===== src/rtl/count_ctrl_pkg.sv =====
// rtl/count_ctrl_pkg.sv - shared state encoding and reset values for count_ctrl
package count_ctrl_pkg;

  // Two-state mode machine: manual stepping or free-running auto mode.
  typedef enum logic {
    MANUAL = 1'b0,
    AUTO   = 1'b1
  } state_e;

  // Counter direction after reset is up; the block starts in manual mode.
  localparam logic UPDOWN_RST  = 1'b1;
  localparam logic RUNNING_RST = 1'b0;

endpackage


===== src/rtl/count_ctrl_if.sv =====
// rtl/count_ctrl_if.sv - button inputs and counter-control outputs of count_ctrl
interface count_ctrl_if;

  logic BtnStep;
  logic BtnDir;
  logic BtnRun;
  logic Enable;
  logic UpDown;
  logic Running;

  // Driver side: owns the raw buttons, observes the counter controls.
  modport master (
    output BtnStep, BtnDir, BtnRun,
    input  Enable, UpDown, Running
  );

  // Controller side.
  modport slave (
    input  BtnStep, BtnDir, BtnRun,
    output Enable, UpDown, Running
  );

endinterface


===== src/rtl/count_ctrl_btn_debounce.sv =====
// rtl/count_ctrl_btn_debounce.sv - synchronizer, debouncer and press-edge detector for one button
module btn_debounce #(
  parameter int DB_CYCLES = 4
) (
  input  logic Clk,
  input  logic Rst,
  input  logic Raw,
  output logic Level,
  output logic Press
);

  localparam int CNT_W = $clog2(DB_CYCLES);
  localparam logic [CNT_W-1:0] CNT_LAST = CNT_W'(DB_CYCLES - 1);

  logic             sync1_q, sync1_d;
  logic             sync2_q, sync2_d;
  logic             level_q, level_d;
  logic             press_q, press_d;
  logic [CNT_W-1:0] cnt_q, cnt_d;

  // Count consecutive cycles the synchronized level differs from the accepted
  // level; a match restarts the count, the DB_CYCLES-th mismatch is accepted.
  always_comb begin
    sync1_d = Raw;
    sync2_d = sync1_q;
    level_d = level_q;
    press_d = 1'b0;
    cnt_d   = '0;
    if (sync2_q != level_q) begin
      if (cnt_q == CNT_LAST) begin
        level_d = sync2_q;
        press_d = sync2_q;
      end else begin
        cnt_d = cnt_q + CNT_W'(1);
      end
    end
  end

  // Synchronizer, debounce and press flops; reset discards any pending press.
  always_ff @(posedge Clk or negedge Rst) begin
    if (!Rst) begin
      sync1_q <= 1'b0;
      sync2_q <= 1'b0;
      level_q <= 1'b0;
      press_q <= 1'b0;
      cnt_q   <= '0;
    end else begin
      sync1_q <= sync1_d;
      sync2_q <= sync2_d;
      level_q <= level_d;
      press_q <= press_d;
      cnt_q   <= cnt_d;
    end
  end

  assign Level = level_q;
  assign Press = press_q;

endmodule


===== src/rtl/count_ctrl.sv =====
// rtl/count_ctrl.sv - button-driven enable/direction controller for a 4-bit up/down counter
module count_ctrl
  import count_ctrl_pkg::*;
#(
  parameter int DB_CYCLES = 4,
  parameter int TICK_DIV  = 8
) (
  input  logic         Clk,
  input  logic         Rst,
  count_ctrl_if.slave  bus
);

  localparam int TICK_W = $clog2(TICK_DIV);
  localparam logic [TICK_W-1:0] TICK_LAST = TICK_W'(TICK_DIV - 1);

  logic step_press, dir_press, run_press;

  state_e            state_q, state_d;
  logic [TICK_W-1:0] tick_q, tick_d;
  logic              enable_q, enable_d;
  logic              updown_q, updown_d;
  logic              running_q, running_d;
  logic              wrap;

  btn_debounce #(.DB_CYCLES(DB_CYCLES)) u_db_step (
    .Clk(Clk), .Rst(Rst), .Raw(bus.BtnStep), .Level(), .Press(step_press)
  );

  btn_debounce #(.DB_CYCLES(DB_CYCLES)) u_db_dir (
    .Clk(Clk), .Rst(Rst), .Raw(bus.BtnDir), .Level(), .Press(dir_press)
  );

  btn_debounce #(.DB_CYCLES(DB_CYCLES)) u_db_run (
    .Clk(Clk), .Rst(Rst), .Raw(bus.BtnRun), .Level(), .Press(run_press)
  );

  // Mode state register.
  always_ff @(posedge Clk or negedge Rst) begin
    if (!Rst) begin
      state_q <= MANUAL;
    end else begin
      state_q <= state_d;
    end
  end

  // Each Run press flips between manual and auto mode.
  always_comb begin
    state_d = state_q;
    if (run_press) begin
      state_d = (state_q == MANUAL) ? AUTO : MANUAL;
    end
  end

  // Tick divider, enable generation and direction toggle; leaving auto mode
  // clears the divider and swallows a pulse that would coincide with the exit.
  always_comb begin
    wrap      = 1'b0;
    tick_d    = '0;
    enable_d  = 1'b0;
    updown_d  = updown_q ^ dir_press;
    running_d = (state_d == AUTO);
    if (state_q == AUTO) begin
      wrap     = (tick_q == TICK_LAST);
      tick_d   = wrap ? '0 : tick_q + TICK_W'(1);
      enable_d = wrap;
      if (run_press) begin
        tick_d   = '0;
        enable_d = 1'b0;
      end
    end else begin
      enable_d = step_press;
    end
  end

  // Output and divider flops; outputs come straight from these registers.
  always_ff @(posedge Clk or negedge Rst) begin
    if (!Rst) begin
      tick_q    <= '0;
      enable_q  <= 1'b0;
      updown_q  <= UPDOWN_RST;
      running_q <= RUNNING_RST;
    end else begin
      tick_q    <= tick_d;
      enable_q  <= enable_d;
      updown_q  <= updown_d;
      running_q <= running_d;
    end
  end

  assign bus.Enable  = enable_q;
  assign bus.UpDown  = updown_q;
  assign bus.Running = running_q;

endmodule


===== src/flat_wrapper.sv =====
// flat-port wrapper written by rule: the top's interface ports become plain ports
module count_ctrl_flat import count_ctrl_pkg::*;
#(
  parameter int DB_CYCLES = 4,
  parameter int TICK_DIV  = 8
)
  (Clk, Rst, bus_BtnStep, bus_BtnDir, bus_BtnRun, bus_Enable, bus_UpDown, bus_Running);
  count_ctrl_if bus_i ();
  input  logic Clk;
  input  logic Rst;
  input wire logic [$bits(bus_i.BtnStep)-1:0] bus_BtnStep;
  input wire logic [$bits(bus_i.BtnDir)-1:0] bus_BtnDir;
  input wire logic [$bits(bus_i.BtnRun)-1:0] bus_BtnRun;
  output wire logic [$bits(bus_i.Enable)-1:0] bus_Enable;
  output wire logic [$bits(bus_i.UpDown)-1:0] bus_UpDown;
  output wire logic [$bits(bus_i.Running)-1:0] bus_Running;
  assign bus_i.BtnStep = bus_BtnStep;
  assign bus_i.BtnDir = bus_BtnDir;
  assign bus_i.BtnRun = bus_BtnRun;
  assign bus_Enable = bus_i.Enable;
  assign bus_UpDown = bus_i.UpDown;
  assign bus_Running = bus_i.Running;
  count_ctrl #(.DB_CYCLES(DB_CYCLES), .TICK_DIV(TICK_DIV)) u_core (.Clk(Clk), .Rst(Rst), .bus(bus_i));
endmodule

===== config.mk =====
export PLATFORM = ihp-sg13g2
export DESIGN_NAME = count_ctrl_flat
export DESIGN_NICKNAME = d
export VERILOG_FILES = /design/src/rtl/count_ctrl_pkg.sv /design/src/rtl/count_ctrl_if.sv /design/src/rtl/count_ctrl_btn_debounce.sv /design/src/rtl/count_ctrl.sv /design/src/flat_wrapper.sv
export SDC_FILE = /design/constraint.sdc
export NUM_CORES = 1
export LEC_CHECK = 0
export ABC_CLOCK_PERIOD_IN_PS = 900
export BUFFER_PORTS_ARGS = -buffer_cell sg13g2_buf_4
export CAP_MARGIN = 20
export CELL_PAD_IN_SITES_DETAIL_PLACEMENT = 2
export CELL_PAD_IN_SITES_GLOBAL_PLACEMENT = 2
export CORE_AREA = 22 22 85 88
export DETAILED_ROUTE_END_ITERATION = 7
export DIE_AREA = 0 0 107 110
export HOLD_SLACK_MARGIN = 0.06
export PLACE_DENSITY_LB_ADDON = 0.1
export SYNTH_ARGS = -nofsm -noshare
export SYNTH_HDL_FRONTEND = slang
export SYNTH_SLANG_ARGS = --single-unit
export TNS_END_PERCENT = 30

===== constraint.sdc =====
create_clock -name Clk -period 0.9 [get_ports Clk]
set_input_delay 0.045 -clock Clk [delete_from_list [all_inputs] [get_ports Clk]]
set_output_delay 0.045 -clock Clk [all_outputs]
set_load 0.005 [all_outputs]

## Word-level counts from Yosys, hierarchy flattened

Cells that the tools add are included.

- Register bits: 24
- Input port bits: 5
- Logic and storage cells: 53

- Add/sub/neg operators: 4
- Equality and inequality tests: 7
- Muxes and demuxes: 19
- Bitwise operators: 1
- Reduce and logical (&&, ||, !) cells: 3

Operators by type and width:

| kind | number |
|---|---|
| 2-to-1 mux 2 bit | 6 |
| 2-to-1 mux 1 bit | 10 |
| 2-to-1 mux 3 bit | 3 |
| adder 2 x 1 -> 2 bit (second input constant) | 3 |
| == test 2 bit (second input constant) | 3 |
| AND reduction 2 bit | 3 |
| adder 3 x 1 -> 3 bit (second input constant) | 1 |
| == test 3 bit (second input constant) | 1 |
| inequality test 1 bit | 3 |
| XOR 1 bit | 1 |

## Longest topological paths before layout

Gate-level depths: netlist of run 1.

- Word-level depth: 4
- Depth in mapped cells: 3

## By module

A second synthesis of run 1 with hierarchy kept.

- Cell total of the unflattened synthesis: 61
- Area, all modules: 1,571.3 sq um

Modules (own cells, without submodules):

| module | instances | cells an instance | area each (sq um) | seq. area each (sq um) |
|---|---|---|---|---|
| btn_debounce | 3 | 14 | 381.0 | 293.9 |
| count_ctrl | 1 | 19 | 428.2 | 293.9 |

## Worst setup path before layout of run 1

No wires, ideal clock.

- Kind: register to register
- Start point: reg u_core.state_q
- End point: reg u_core.enable_q, in the netlist u_core.bus.Enable
- Setup time: 0.117 ns
- Data arrival time: 0.437 ns
- Data required time: 0.783 ns
- Setup slack: 0.347 ns
- Stages on the path, launching flop included: 4
- Buffers on the path: 0
- Clock period less this slack: 0.553 ns
- Cell sequence: dfrbpq_1 -> nand2b_2 -> nor2_2 -> a21o_1

- Cells in the longest elaborated chain, start to end: 1

RTL lines:

| item | line | RTL |
|---|---|---|
| from (decl) | count_ctrl.sv:18 | `state_e state_q, state_d;` |
| from (signal assigned) | count_ctrl.sv:42 | `state_q <= state_d;` |
| 2-to-1 mux 1 bit | count_ctrl.sv:62 | `if (state_q == AUTO) begin` |
| net u_core.enable_d | count_ctrl.sv:20 | `logic enable_q, enable_d;` |
| to (signal assigned) | count_ctrl.sv:84 | `enable_q <= enable_d;` |
| to (decl) | count_ctrl.sv:20 |  |

The timed path passes the listed nets, and every way through them passes these cells.
A chain may end at the register's enable or synchronous reset.

==> reports/summary.txt, run 1 <==
status: completed
post-route minimum period: 0.701 ns
Ys Warns: 1
#FFs+latches synth: 24
RSZ-0062 raised after global routing: no
Worst-Skew Late Latency: 0.20 ns
Crit Path Category: in2async
final-report hold violation count: 0
Synth-to-Final Area Change: 15.0%
cell family contributing the most delay on the critical path: buffers and inverters
final setup violation count: 0
largest net degree at the start of global routing: 9
core area: 0.00404 sq mm
clock root buffer: buf_2
Critical-path top delay cell: dlygate4sd3_1
n_taps: 0
Post-Route WL: 1930 microns
Die X: 107 microns
Leakage: 148 nW
commonest non-fill, non-tap cell in the layout: dfrbpq_1
die area: 0.0118 sq mm
worst r2r src: u_core.state_q
vias in the first global route: 524
maximum VDD drop: 5.64 mV
Hold Path Class: reg2reg
worst rel slew slack: 0.915
most frequent cells in the layout: 24 x dfrbpq_1, 9 x nor2_1, 7 x xnor2_1, 7 x buf_4, 6 x nand2_1
required time of the critical path: 0.92 ns
Gate Count Post-Synth: 64
clk sink count: 24
Initial Utilization: 0.387
Syn Nets: 69
pwr/cell area: 1460 mW/mm^2
clk buf depth: 2
CTS tree: done
worst hold endpoint: u_core.u_db_step.sync2_q
internal reg-to-reg setup slack: 0.28 ns
drt drc: 0
Startpoint Class: input pin
Min-Delay Startpoint: u_core.u_db_step.sync1_q
Fmax: 1.43 GHz
DP HPWL: 1410 microns
Congestion Overflow GR: 0
All-Layer GR Usage: 0.0283
I/O pin count: 8
Worst Hold Slack: 0.202 ns
global-route wire length before repair: 3280 microns
setup TNS: 0 ns
initial antenna violation count: 0
critical path cell sequence: dlygate4sd3_1 -> buf_4 -> buf_1
WL/cell: 23.2 microns
period utilization: 0.779
Worst Path Max Fanout: 8
First-pass DRT Iterations: 3
clock skew: 0.00475 ns
share of layout cells above drive strength 1: 0.181
Vias: 467
Worst-Margin Slew: 0.213 ns
Antenna Cells: 0
Total Nets Final: 90
arrival time worst endpoint: 0.73 ns
pins over their fanout limit: 0
Reg2Reg Depth: 3
TritonCTS Buffers: 5
mean post-synth cell area: 24.4 sq um
Hold Crit Depth: 0
WP buf/inv: 3
clock-pin slew on the worst setup and hold paths: 0.06 ns
Via density: 5.63
Max Cap Viol: 0
Layout fillers: 245
RePlAce Congestion: 0.474
Die Height: 110 microns
I/O Buffers: 7
DR iter-0 viols: 18
post-synthesis cell type count: 13
final antenna-violating net count: 0
worst setup path start: Rst
fin. max-slew vios: 0
Critical Path Max Stage Delay: 0.35 ns
Site Rows: 17
Crit. End Element: async pin
endpoint of the worst register-to-register path: u_core.bus.Enable
Post-CTS Setup Inserts: 0
Seq/Total Area, Yosys: 0.752
mapped cell area: 0.00156 sq mm
H-Tree Depth: 2
[flip-flops by register name, summed over array words and instances (netlist names)]
| signal | cells |
|---|---|
| u_core.u_db_step.cnt_q | 2 |
| u_core.u_db_dir.Level | 1 |
| u_core.u_db_dir.cnt_q | 2 |
| u_core.u_db_run.Level | 1 |
| u_core.u_db_run.sync2_q | 1 |
| u_core.u_db_dir.sync2_q | 1 |
| u_core.state_q | 1 |
| u_core.bus.UpDown | 1 |
| u_core.u_db_run.sync1_q | 1 |
| u_core.u_db_dir.Press | 1 |
| u_core.u_db_run.cnt_q | 2 |
| u_core.u_db_run.Press | 1 |
| u_core.bus.Enable | 1 |
| u_core.tick_q | 3 |
| u_core.u_db_step.sync2_q | 1 |
| u_core.u_db_step.Level | 1 |
| u_core.u_db_dir.sync1_q | 1 |
| u_core.u_db_step.sync1_q | 1 |
| u_core.u_db_step.Press | 1 |
[worst reg2reg max path, stage by stage (launching register included)]
cell	delay, ns
dfrbpq_1	0.24
nand2b_2	0.10
nor2_2	0.07
a21o_1	0.10
[synth_stat cells (all sizes together)]
| cell | n | area, sq um |
|---|---|---|
| xnor2 | 7 | 102 |
| inv | 4 | 21.8 |
| nand2 | 7 | 54.4 |
| o21ai | 3 | 27.2 |
| a21o | 1 | 12.7 |
| dfrbpq | 24 | 1180 |
| xor2 | 3 | 43.5 |
| nor2 | 10 | 76.2 |
| nor3 | 3 | 27.2 |
| nand2b | 1 | 14.5 |
| nor2b | 1 | 9.07 |
[metal layers]
layer	global-route usage	wire length, microns	vias up
Metal1	-	-	261
Metal4	0	4	0
Metal2	0.0690	1070	204
Metal5	0	0	-
Metal3	0.0465	849	2
[report_power, final]
part           internal, mW  switching (mW)
sequential             1.82           0.136
clock                 0.111           0.211
combinational         0.202           0.157
[per-stage QoR]
step	instance area [sq um]	utilization	power (mW)	setup WS, ns	std cells
after floorplan	1560	-	2.18	0.347	64
after CTS	1800	0.445	2.67	0.185	83
after global routing	1800	0.445	2.76	0.147	83
after global placement	1690	0.418	2.32	0.326	74
final	1800	0.445	2.63	0.199	83
after detailed placement	1690	0.418	2.34	0.286	74
[cells by family after synthesis]
group,after synthesis,share of synthesized area
buffers and inverters,4,0.0139
flip-flops,24,0.752
AO/OA/AOI/OAI,4,0.0255
XOR/XNOR,10,0.0928
AND/OR/NAND/NOR,22,0.116
[final cells by class]
cell class	count	area, sq um	share of cell area
flip-flops and latches	24	1180	0.654
multi-input cells	36	367	0.204
repair buffers	14	189	0.105
clock buffers	5	45.4	0.0252
inverters	4	21.8	0.0121
[worst max-delay path by stage]
| stage | to | cells past startpoint | slack [ns] |
|---|---|---|---|
| detailed placement | u_core.bus.Enable | 3 | 0.29 |
| finish | u_core.u_db_step.cnt_q[1] | 3 | 0.20 |
| global route | u_core.u_db_step.cnt_q[1] | 3 | 0.15 |
| CTS | u_core.u_db_step.cnt_q[1] | 3 | 0.18 |
| floorplan | u_core.bus.Enable | 3 | 0.35 |
| global placement | u_core.bus.Enable | 3 | 0.33 |
[timing repair]
item / in CTS / in global routing
resized for setup: 0 / 0
hold buffers: 4 / 0
endpoints found under the hold margin: 8 / 0
(Power assumes the default switching activity.)
==> inputs of run 2 (changes only) <==
ABC_CLOCK_PERIOD_IN_PS = 800   (was 900)
clock period = 0.8 ns   (was 0.9 ns; I/O delays follow)
==> run 2 against run 1 <==
Effect of this change: non-clock buffer count unchanged; die area unchanged; largest cell class unchanged; flip-flop and latch count did not move; utilization stayed put; clock-buffer cell count stayed put; clock power is 13% higher; first-iteration DRC count is 33% lower; wire length increased by 1.2%.
==> reports/summary.txt, run 2 (same netlist as run 1, synthesis figures left out) <==
H-Tree Depth: 2 (unchanged)
Crit Path Category: in2async (unchanged)
Post-CTS Resized: 0 (unchanged)
largest register by flop count: u_core.tick_q (unchanged)
RSZ-0062 raised after global routing: no (unchanged)
setup TNS: 0 ns (unchanged)
I/O pin count: 8 (unchanged)
drt drc: 0 (unchanged)
Metal4 Track Usage GR: 0 (unchanged)
most frequent cells in the layout: 24 x dfrbpq_1, 9 x nor2_1, 7 x xnor2_1, 7 x buf_4, 6 x nand2_1 (unchanged)
Die Height: 110 microns (unchanged)
Post-CTS Setup Inserts: 0 (unchanged)
CTS tree: done (unchanged)
WL/cell: 23.5 microns (was 23.2 microns)
worst rel slew slack: 0.914 (was 0.915)
Overall Power: 2.97 mW (was 2.63 mW)
Global Route Metal2 Usage: 0.0694 (was 0.0690)
Vias: 462 (was 467)
Antenna Cells: 0 (unchanged)
Design Area, Final: 0.00180 sq mm (unchanged)
Worst-Skew Late Latency: 0.21 ns (was 0.20 ns)
Initial Utilization: 0.387 (unchanged)
Max Cap Viol: 0 (unchanged)
pins over their fanout limit: 0 (unchanged)
arrival time worst endpoint: 0.72 ns (was 0.73 ns)
clock-pin slew on the worst setup and hold paths: 0.06 ns (about the same)
pwr/cell area: 1650 mW/mm^2 (was 1460 mW/mm^2)
maximum VDD drop: 6.31 mV (was 5.64 mV)
DR iter-0 viols: 12 (was 18)
Leakage: 148 nW (about the same)
global-route wire length before repair: 3270 microns (was 3280 microns)
RePlAce Congestion: 0.474 (unchanged)
Startpoint Class: input pin (unchanged)
status: completed (unchanged)
largest net degree at the start of global routing: 9 (unchanged)
required time of the critical path: 0.83 ns (was 0.92 ns)
Hold Path Class: reg2reg (unchanged)
share of layout cells above drive strength 1: 0.181 (unchanged)
final-report hold violation count: 0 (unchanged)
commonest non-fill, non-tap cell in the layout: dfrbpq_1 (unchanged)
dpl cell area: 0.00169 sq mm (unchanged)
DP HPWL: 1410 microns (about the same)
die area: 0.0118 sq mm (unchanged)
Layout fillers: 251 (was 245)
initial antenna violation count: 0 (unchanged)
final antenna-violating net count: 0 (unchanged)
Post-Route WL: 1950 microns (was 1930 microns)
core area: 0.00404 sq mm (unchanged)
Synth-to-Final Area Change: 15.0% (unchanged)
Largest register FFs: 3 (unchanged)
hold buffers post-CTS: 4 (unchanged)
clock skew: 0.00318 ns (was 0.00475 ns)
Worst-Margin Slew: 0.216 ns (was 0.213 ns)
final setup violation count: 0 (unchanged)
Total Nets Final: 90 (unchanged)
Via density: 5.57 (was 5.63)
Crit. End Element: async pin (unchanged)
Metal3 Usage GRT: 0.0465 (unchanged)
Fmax: 1.45 GHz
clk sink count: 24 (unchanged)
Die X: 107 microns (unchanged)
TritonCTS Buffers: 5 (unchanged)
All-Layer GR Usage: 0.0284 (was 0.0283)
post-route minimum period: 0.691 ns
First-pass DRT Iterations: 2 (was 3)
fin. max-slew vios: 0 (unchanged)
vias in the first global route: 527 (was 524)
clock root buffer: buf_2 (unchanged)
n_taps: 0 (unchanged)
I/O Buffers: 7 (unchanged)
clk buf depth: 2 (unchanged)
Worst Path Max Fanout: 8 (unchanged)
Site Rows: 17 (unchanged)
global routing's busiest layer: Metal2 (unchanged)
Congestion Overflow GR: 0 (unchanged)
period utilization: 0.864
## run 2: per-stage QoR
step                hold WS [ns]   util  instances  setup WS (ns)
global route               0.208  0.445         83         0.0651
global placement           0.132  0.418         74          0.226
CTS                        0.204  0.445         83         0.0928
detailed placement         0.132  0.418         74          0.183
floorplan                 0.0722      -         64          0.247
finish                     0.202  0.445         83          0.109
## run 2: layout make-up
class	count	area, sq um	share of cell area
inverter	4	21.8	0.0121
sequential	24	1180	0.654
multi-input combinational	36	367	0.204
clock buffer	5	45.4	0.0252
timing repair buffer	14	189	0.105
## run 2: routing by layer
| metal | share of wire | wire length (microns) |
|---|---|---|
| Metal3 | 0.45 | 873 |
| Metal2 | 0.55 | 1080 |
| Metal4 | 0 | 0 |
| Metal5 | 0 | 0 |
## run 2: path summary, 6_finish.rpt
check | start | endpoint | cells past startpoint | slack [ns]
max | Rst | u_core.u_db_step.sync2_q | 3 | 0.11
min | u_core.u_db_step.sync1_q | u_core.u_db_step.sync2_q | 0 | 0.20
max reg2reg | u_core.state_q | u_core.bus.Enable | 3 | 0.17
min reg2reg | u_core.u_db_step.sync1_q | u_core.u_db_step.sync2_q | 0 | 0.20
max in group Clk | u_core.state_q | u_core.bus.Enable | 3 | 0.17
min in group asynchronous | Rst | u_core.state_q | 2 | 0.41
## run 2: where the power goes
| part | switching, mW | internal, mW |
|---|---|---|
| sequential | 0.153 | 2.04 |
| clock | 0.240 | 0.125 |
| combinational | 0.176 | 0.227 |
## run 2: critical path, stage by stage
cell and delay [ns]:
dlygate4sd3_1 0.35, buf_4 0.12, buf_1 0.21
